## src/rtl/hazard_ctrl.sv

```systemverilog
// Stall/flush/forwarding controller for the 5-stage pipeline.
// Define FORWARD_EN to forward EX operands; otherwise EX/MEM producers stall until they reach WB.
module hazard_ctrl #(
    parameter int unsigned CNT_W = 32
) (
    input  logic             clk,
    input  logic             rst,
    input  logic [4:0]       id_rs1,
    input  logic [4:0]       id_rs2,
    input  logic             id_use_rs1,
    input  logic             id_use_rs2,
    input  logic [4:0]       ex_rd,
    input  logic             ex_reg_write,
    input  logic             ex_mem_read,
    input  logic [4:0]       mem_rd,
    input  logic             mem_reg_write,
    input  logic [4:0]       wb_rd,
    input  logic             wb_reg_write,
    input  logic             ex_br_taken,
    input  logic             mem_req,
    input  logic             mem_ready,
    output logic             pc_en,
    output logic             if_id_en,
    output logic             id_ex_en,
    output logic             ex_mem_en,
    output logic             if_id_flush,
    output logic             id_ex_flush,
    output logic             mem_wb_flush,
    output logic [1:0]       fwd_a,
    output logic [1:0]       fwd_b,
    output logic [CNT_W-1:0] stall_cnt,
    output logic [CNT_W-1:0] flush_cnt
);

    localparam int unsigned REG_W   = 5;
    localparam logic [1:0]  FWD_RF  = 2'b00;
    localparam logic [1:0]  FWD_WB  = 2'b01;
    localparam logic [1:0]  FWD_MEM = 2'b10;

    typedef enum logic {
        RUN      = 1'b0,
        MEM_WAIT = 1'b1
    } state_t;

    state_t state;
    state_t state_next;

    logic mem_stall;
    logic raw_hazard;

    // A producer matches a consumer only if it writes a nonzero rd equal to the source.
    function automatic logic src_match(
        input logic             use_rs,
        input logic [REG_W-1:0] rs,
        input logic             wr,
        input logic [REG_W-1:0] rd
    );
        return use_rs && wr && (rd != '0) && (rd == rs);
    endfunction

    assign mem_stall = (state == MEM_WAIT) || (mem_req && !mem_ready);

`ifdef FORWARD_EN
    logic [REG_W-1:0] ex_rs1;
    logic [REG_W-1:0] ex_rs2;

    function automatic logic [1:0] fwd_sel(
        input logic [REG_W-1:0] rs,
        input logic             m_wr,
        input logic [REG_W-1:0] m_rd,
        input logic             w_wr,
        input logic [REG_W-1:0] w_rd
    );
        logic [1:0] sel;
        sel = FWD_RF;
        if (src_match(1'b1, rs, m_wr, m_rd)) begin
            sel = FWD_MEM;
        end else if (src_match(1'b1, rs, w_wr, w_rd)) begin
            sel = FWD_WB;
        end
        return sel;
    endfunction

    // Only a load in EX cannot be forwarded in time.
    assign raw_hazard = ex_mem_read &&
                        (src_match(id_use_rs1, id_rs1, ex_reg_write, ex_rd) ||
                         src_match(id_use_rs2, id_rs2, ex_reg_write, ex_rd));

    // Source fields of the instruction now in EX; they hold while ID/EX is frozen.
    always_ff @(posedge clk) begin
        if (!rst) begin
            ex_rs1 <= '0;
            ex_rs2 <= '0;
        end else if (id_ex_flush) begin
            ex_rs1 <= '0;
            ex_rs2 <= '0;
        end else if (id_ex_en) begin
            ex_rs1 <= id_rs1;
            ex_rs2 <= id_rs2;
        end
    end

    always_comb begin
        fwd_a = FWD_RF;
        fwd_b = FWD_RF;
        if (rst) begin
            fwd_a = fwd_sel(ex_rs1, mem_reg_write, mem_rd, wb_reg_write, wb_rd);
            fwd_b = fwd_sel(ex_rs2, mem_reg_write, mem_rd, wb_reg_write, wb_rd);
        end
    end
`else
    logic unused_fwd_inputs;

    // Without forwarding, any EX or MEM producer stalls ID; WB is covered by write-before-read.
    assign raw_hazard = src_match(id_use_rs1, id_rs1, ex_reg_write,  ex_rd)  ||
                        src_match(id_use_rs2, id_rs2, ex_reg_write,  ex_rd)  ||
                        src_match(id_use_rs1, id_rs1, mem_reg_write, mem_rd) ||
                        src_match(id_use_rs2, id_rs2, mem_reg_write, mem_rd);

    assign unused_fwd_inputs = ^{ex_mem_read, wb_rd, wb_reg_write};
    assign fwd_a = FWD_RF;
    assign fwd_b = FWD_RF;
`endif

    always_ff @(posedge clk) begin
        if (!rst) begin
            state <= RUN;
        end else begin
            state <= state_next;
        end
    end

    // Priority: memory stall, then taken branch, then RAW/load-use.
    always_comb begin
        state_next   = state;
        pc_en        = 1'b1;
        if_id_en     = 1'b1;
        id_ex_en     = 1'b1;
        ex_mem_en    = 1'b1;
        if_id_flush  = 1'b0;
        id_ex_flush  = 1'b0;
        mem_wb_flush = 1'b0;

        case (state)
            RUN:      if (mem_req && !mem_ready) state_next = MEM_WAIT;
            MEM_WAIT: if (mem_ready)             state_next = RUN;
        endcase

        if (rst) begin
            if (mem_stall) begin
                pc_en        = 1'b0;
                if_id_en     = 1'b0;
                id_ex_en     = 1'b0;
                ex_mem_en    = 1'b0;
                mem_wb_flush = 1'b1;
            end else if (ex_br_taken) begin
                if_id_flush  = 1'b1;
                id_ex_flush  = 1'b1;
            end else if (raw_hazard) begin
                pc_en        = 1'b0;
                if_id_en     = 1'b0;
                id_ex_flush  = 1'b1;
            end
        end
    end

    // Saturating performance counters.
    always_ff @(posedge clk) begin
        if (!rst) begin
            stall_cnt <= '0;
            flush_cnt <= '0;
        end else begin
            if (!pc_en && (stall_cnt != '1)) begin
                stall_cnt <= stall_cnt + CNT_W'(1);
            end
            if (if_id_flush && (flush_cnt != '1)) begin
                flush_cnt <= flush_cnt + CNT_W'(1);
            end
        end
    end

endmodule
```

## config.mk

```make
export PLATFORM = asap7
export DESIGN_NAME = hazard_ctrl
export DESIGN_NICKNAME = d
export VERILOG_FILES = /design/src/rtl/hazard_ctrl.sv
export SDC_FILE = /design/constraint.sdc
export NUM_CORES = 1
export LEC_CHECK = 0
export BUFFER_PORTS_ARGS = -buffer_cell BUFx2_ASAP7_75t_R
export CELL_PAD_IN_SITES_DETAIL_PLACEMENT = 0
export CELL_PAD_IN_SITES_GLOBAL_PLACEMENT = 1
export CORE_MARGIN = 2
export CORE_UTILIZATION = 41
export CORNER = BC
export CTS_CLUSTER_SIZE = 20
export DETAILED_ROUTE_END_ITERATION = 12
export PLACE_DENSITY = 0.9
export SYNTH_ARGS = -nofsm -noshare
export SYNTH_HDL_FRONTEND = slang
export SYNTH_SLANG_ARGS = --single-unit
```

## constraint.sdc

```tcl
# times in ps, capacitances in fF
create_clock -name clk -period 360 [get_ports clk]
set_clock_uncertainty 20 [all_clocks]
set_input_delay 18 -clock clk [delete_from_list [all_inputs] [get_ports clk]]
set_output_delay 18 -clock clk [all_outputs]
set_load 3 [all_outputs]
```

==> impl_metrics.py, run 1 <==
metrics = {
    "status": {
        "status": "finished, final reports clean",
    },
    "clock_tree": {
        "cts_tree": "built",
        "clkSlewWorstSetupHoldPaths_ps": 16,
        "clock_latency_ps": 46,
        "cts_max_path_buffers": 2,
        "cts.sinks": 65,
        "cts_inserted_buffers": 9,
        "clock_tree.root_cell": "BUFx4",
        "post-cts-setup-buffer-count": 0,
        "cts_max_level": 3,
    },
    "synthesis": {
        "ys_seq_area_share_pct": 35.9,
        "avgSynthCellArea_um2": 0.125,
        "synth_top_area_share_pct": 35.9,
        "yosysTopAreaCell": "DFFHQNx1",
        "synth_area_leaders": "DFFHQNx1 36%, XNOR2x2 7.0%, OAI21x1 6.9%",
        "synth-main-ff-cell": "DFFHQNx1",
        "async_flop_share_pct": 0,
        "syn_area_um2": 52.7,
        "ys_warn_count": 1,
        "synth-seq-cells": 65,
        "ys_types": 34,
        "syn_inst": 423,
    },
    "die": {
        "pin_count": 111,
        "dieArea_um2": 235,
        "core_region_area_um2": 125,
        "die_x_um": 15.3,
        "row_count": 41,
        "die_h_um": 15.3,
        "start_util_pct": 42.2,
    },
    "timing": {
        "setup_tns_ps": 0,
        "worst_pin_slew_ps": 100,
        "max_freq_mhz": 3240,
        "period_share_pct": 85.8,
        "fin_crit_ps": 309,
        "finalMaxSlewViolations": 0,
        "relSlewSlack_pct": 68.7,
        "finalSetupViolations": 0,
        "rsz0062_at_grt": "no",
        "hold_viol": 0,
    },
    "critical_path": {
        "startpoint_type": "flop",
        "crit_path_max_fanout": 16,
        "cp_top_family": "simple AND/OR/NAND/NOR gates",
        "path_cells": "OR5x2 > OR5x1 > OR3x2 > OR3x1 > OAI21x1 > BUFx3 > OR3x2 > AND3x1",
        "crit_required_ps": 378,
        "critical-path-max-stage-delay_ps": 50,
        "arrival_ps": 327,
        "crit_path_end_kind": "flop",
        "crit_slowest_cell": "DFFHQNx1",
        "critical_path_buf_inv_count": 1,
        "path_class": "reg2reg",
        "cp_common_cell": "OR3x2",
    },
    "global_routing": {
        "track_usage_pct": 6.02,
        "grt_pass1_vias": 3787,
        "grt_max_degree": 37,
        "overflow": 0,
        "grt_pass1_wl_mm": 1.85,
    },
    "placement": {
        "gp_congestion": 0.555,
        "post-place-cells": 588,
        "dpl.hpwl_um": 923,
        "io_buffers": 99,
    },
    "power_and_ir_drop": {
        "p_per_area_nw_per_um2": 8240,
        "ir_drop_mv": 3.73,
        "leakage_nw": 40.7,
        "p_sw_share_pct": 23.8,
        "p_comb_share_pct": 11.2,
        "p_total_uw": 516,
        "switchingPower_uw": 123,
        "p_seq_share_pct": 53.3,
        "clockPowerShare_pct": 35.6,
        "intPower_uw": 393,
    },
    "finish": {
        "layoutNonFillerInstCount": 609,
        "fin_nets": 560,
        "areaGrowthSynthToFinish_pct": 18.8,
        "drive_gt1_share_pct": 43.8,
        "antennaDiodeCount": 0,
    },
    "routing": {
        "drc": 0,
        "finalWirelength_mm": 1.16,
        "drt-pass1-iter-count": 4,
        "vias": 3995,
        "ant_nets": 0,
        "viasPerCell": 6.56,
        "drt_iter0_markers": 104,
        "wl_per_cell_um": 1.91,
    },
    "min_path": {
        "hold_path_class": "in2reg",
    },
    "job": {
        "cap_violations": 0,
    },
}
worst paths after layout:
check	startpoint	end	slack (ps)	depth (start not counted)
hold reg to reg	stall_cnt[31]	stall_cnt[31]	19	1
setup / recovery	stall_cnt[0]	stall_cnt[27]	51	8
setup reg to reg	stall_cnt[0]	stall_cnt[27]	51	8
hold / removal	rst	stall_cnt[27]	3	3
state kept, by name (all words and copies together) (netlist names):
name and flops:
stall_cnt 32, flush_cnt 32, state 1
Yosys cell counts, types with 4 or more instances:
library cell	number
NOR2x1	8
AND3x2	4
OR3x2	6
INVx1	73
BUFx6f	7
OR2x2	9
DFFHQNx1	65
AOI21x1	8
OAI21x1	31
OR5x1	10
OR4x2	4
XNOR2x2	23
OR3x1	22
AO21x1	7
NAND2x1	17
AND4x1	6
OA211x2	28
AND3x1	21
AND2x2	15
BUFx2	16
OR4x1	19
per-stage QoR:
stage / setup slack [ps] / area (um2) / hold WS (ps) / util, %
after detailed placement: 47.8 / 60.7 / 7.86 / 48.6
after floorplan: 55.5 / 52.9 / -6.74 / -
final: 51.2 / 62.7 / 3.03 / 50.1
after CTS: 51.6 / 62.7 / 1.81 / 50.1
after global placement: 49.3 / 60.7 / 7.58 / 48.6
after global routing: 41.4 / 62.7 / 3.16 / 50.1
metal layers:
layer	wire, um	GRT usage (%)	part of all wire [%]
M5	54	2.12	4.6
M2	446	12.6	38
M6	0	0	0
M7	0	0	0
M4	135	3.64	12
M3	527	11.3	45
worst register-to-register path, stage delays in order, from the launching register on:
cell and delay [ps]:
DFFHQNx1 50, OR5x2 47, OR5x1 38, OR3x2 27
OR3x1 27, OAI21x1 28, BUFx3 31, OR3x2 17
AND3x1 17
cell type report:
cell class	count	area, um2
clock buffer	14	1.44
fill	637	62.3
inverter	73	3.19
multi-input combinational	259	28.2
sequential	65	19.0
tap	82	2.39
tie	4	0.175
timing repair buffer	112	8.31
cells by family (layout without fill, tap and decap cells):
group                  Yosys count  in the layout  share of synthesized area [%]
buffers and inverters           98            199                           10.5
flip-flops                      65             65                           35.9
other                            1              4                         0.0829
XOR/XNOR                        25             25                           7.60
AO/OA/AOI/OAI                   82             82                           18.0
AND/OR/NAND/NOR                152            152                           27.8
repair_timing:
action / 4_1_cts / 5_1_grt
endpoints found under the hold margin: 10 / 0
hold buffers: 7 / 0
gates resized for setup: 0 / 0
power by group through the flow:
stage / Clock, mW / Combinational [mW] / Sequential, mW
6_report: 0.184 / 0.0577 / 0.275
3_5_place_dp: 0 / 0.0563 / 0.284
2_1_floorplan: 0 / 0.0442 / 0.284
5_1_grt: 0.195 / 0.0606 / 0.275
3_3_place_gp: 0 / 0.0557 / 0.284
4_1_cts: 0.186 / 0.0580 / 0.275
cells in the final DEF, fill, tap and decap left out, drive strengths merged:
cell type  instances
AND5               1
OR4               23
AND4               6
INV               73
OA21               3
OR5               13
DFFHQN            65
OR3               30
AOI21              8
AND2              15
NAND2             18
AO21               9
NOR2               8
OR2               12
BUF              126
AND3              25
XOR2               2
TIELO              4
AOI221             1
XNOR2             23
NOR3               1
OAI21             31
OA211             28
AOI211             2
(Power assumes the default switching activity.)
==> run 2: changes to the inputs <==
--- a/config.mk
+++ b/config.mk
@@ -9,11 +9,12 @@
 export CELL_PAD_IN_SITES_DETAIL_PLACEMENT = 0
 export CELL_PAD_IN_SITES_GLOBAL_PLACEMENT = 1
 export CORE_MARGIN = 2
-export CORE_UTILIZATION = 41
+export CORE_UTILIZATION = 35
 export CORNER = BC
 export CTS_CLUSTER_SIZE = 20
 export DETAILED_ROUTE_END_ITERATION = 12
-export PLACE_DENSITY = 0.9
+export HOLD_SLACK_MARGIN = 10.0
+export PLACE_DENSITY = 0.81
 export SYNTH_ARGS = -nofsm -noshare
 export SYNTH_HDL_FRONTEND = slang
 export SYNTH_SLANG_ARGS = --single-unit
==> run 2 against run 1 <==
Compared with the run above: worst setup slack worse by 11 ps; sequential power hardly changed; combinational power increased by 2%; final area increased by 1.3%; clock power increased by 16%; worst hold slack better by 10 ps; critical endpoint is now stall_cnt[14]; highest routed layer unchanged.
==> impl_metrics.py, run 2 (synthesized netlist as in run 1, its figures left out) <==
metrics = {
    "routing": {
        "vias": 4072,
        "ant_nets": 0,
        "drt-pass1-iter-count": 4,
        "wl_per_cell_um": 1.92,
        "finalWirelength_mm": 1.19,
        "viasPerCell": 6.56,
        "drt_iter0_markers": 100,
        "drc": 0,
    },
    "die": {
        "dieArea_um2": 265,
        "start_util_pct": 36.4,
        "die_h_um": 16.3,
        "pin_count": 111,
        "die_x_um": 16.3,
        "core_region_area_um2": 145,
        "row_count": 44,
    },
    "timing": {
        "hold_viol": 0,
        "fin_ws_ps": 40.5,
        "rsz0062_at_grt": "no",
        "setup_tns_ps": 0,
        "fin_crit_ps": 320,
        "hold_ws_ps": 13.1,
        "finalMaxSlewViolations": 0,
        "relSlewSlack_pct": 69.1,
        "max_freq_mhz": 3130,
        "period_share_pct": 88.8,
        "worst_pin_slew_ps": 99.0,
        "finalSetupViolations": 0,
    },
    "finish": {
        "areaGrowthSynthToFinish_pct": 20.3,
        "reg_top3": "flush_cnt (32), stall_cnt (32), state (1)",
        "drive_gt1_share_pct": 44.5,
        "fin_nets": 564,
        "layout_commonest_cell": "BUFx2",
        "mostFrequentLayoutCells": "113 x BUFx2, 73 x INVx1, 65 x DFFHQNx1, 31 x OAI21x1, 28 x OA211x2",
        "antennaDiodeCount": 0,
        "nFillCells": 766,
    },
    "clock_tree": {
        "cts_max_path_buffers": 2,
        "cts_tree": "built",
        "clock_tree.root_cell": "BUFx4",
        "clkSlewWorstSetupHoldPaths_ps": 17,
        "cts.sinks": 65,
        "cts_max_level": 3,
        "cts_inserted_buffers": 9,
        "post-cts-setup-buffer-count": 0,
        "clock_latency_ps": 46,
    },
    "global_routing": {
        "track_usage_pct": 5.46,
        "grt_pass1_vias": 3834,
        "grt_max_degree": 33,
        "grt_pass1_wl_mm": 1.88,
        "overflow": 0,
    },
    "placement": {
        "gp_congestion": 0.557,
        "dpl.hpwl_um": 954,
        "dpl_worst_slack_ps": 38.2,
        "io_buffers": 99,
    },
    "critical_path": {
        "r2r_setup_slack_ps": 40,
        "crit_required_ps": 378,
        "path_class": "reg2reg",
        "arrival_ps": 337,
        "crit_path_max_fanout": 16,
        "worst_r2r_path_depth": 8,
        "crit_path_end_kind": "flop",
        "startpoint_type": "flop",
    },
    "power_and_ir_drop": {
        "p_total_uw": 547,
        "leakage_nw": 41.1,
        "p_per_area_nw_per_um2": 8610,
        "ir_drop_mv": 2.47,
    },
    "job": {
        "cap_violations": 0,
    },
    "min_path": {
        "hold_path_class": "in2reg",
        "hold_path_depth": 5,
    },
    "status": {
        "status": "finished, final reports clean",
    },
}
run 2: changes by cell type in the layout (fill, tap and decap cells not counted):
cell,change
INVx3,+1
BUFx4f,+1
BUFx12,+1
BUFx2,+3
run 2: cell type report:
class                           count  area, um2  share of cell area [%]
Tie cell                            4      0.175                   0.276
Inverter                           73       3.19                    5.03
Tap cell                           88       2.57                    4.04
Clock buffer                       15       1.72                    2.71
Timing Repair Buffer              116       8.60                    13.6
Clock inverter                      1     0.0729                   0.115
Sequential cell                    65       19.0                    29.9
Multi-Input combinational cell    259       28.2                    44.4
run 2: power by group:
group / total, mW / switching (mW) / internal, mW
clock: 0.213 / 0.0977 / 0.115
sequential: 0.275 / 0.00155 / 0.273
combinational: 0.0589 / 0.0301 / 0.0288
run 2: worst paths after layout:
path                                    start       endpoint
worst min register to register  stall_cnt[31]  stall_cnt[31]
worst max register to register   stall_cnt[3]  stall_cnt[14]
worst max-delay path             stall_cnt[3]  stall_cnt[14]
worst min-delay path                      rst  stall_cnt[29]
run 2: through the flow:
step                utilization [%]  cells  area (um2)
floorplan                         -    426        52.9
global placement               42.0    594        60.9
detailed placement             42.0    594        60.9
CTS                            43.8    621        63.5
global route                   43.8    621        63.5
finish                         43.8    621        63.5
run 2: repair_timing:
| item | in CTS | in global routing |
|---|---|---|
| gates resized for setup | 0 | 0 |
| hold buffers | 11 | 0 |
| endpoints found under the hold margin | 43 | 0 |
run 2: layer usage:
| layer | wire, um | vias to the layer above | part of all wire, % | track usage (%) |
|---|---|---|---|---|
| M1 | - | 1649 | - | - |
| M2 | 459 | 2144 | 39 | 11.2 |
| M3 | 551 | 213 | 46 | 10.5 |
| M4 | 131 | 66 | 11 | 3.07 |
| M5 | 48 | 0 | 4.0 | 1.90 |
| M6 | 0 | 0 | 0 | 0 |
| M7 | 0 | - | 0 | 0 |
run 2: worst max-delay path, cell delays in order (launching register included):
cell,delay (ps)
DFFHQNx1,47
OR5x2,49
OR5x1,38
OR3x2,33
OR3x1,29
OAI21x1,27
BUFx3,32
OR3x1,14
AND3x1,18
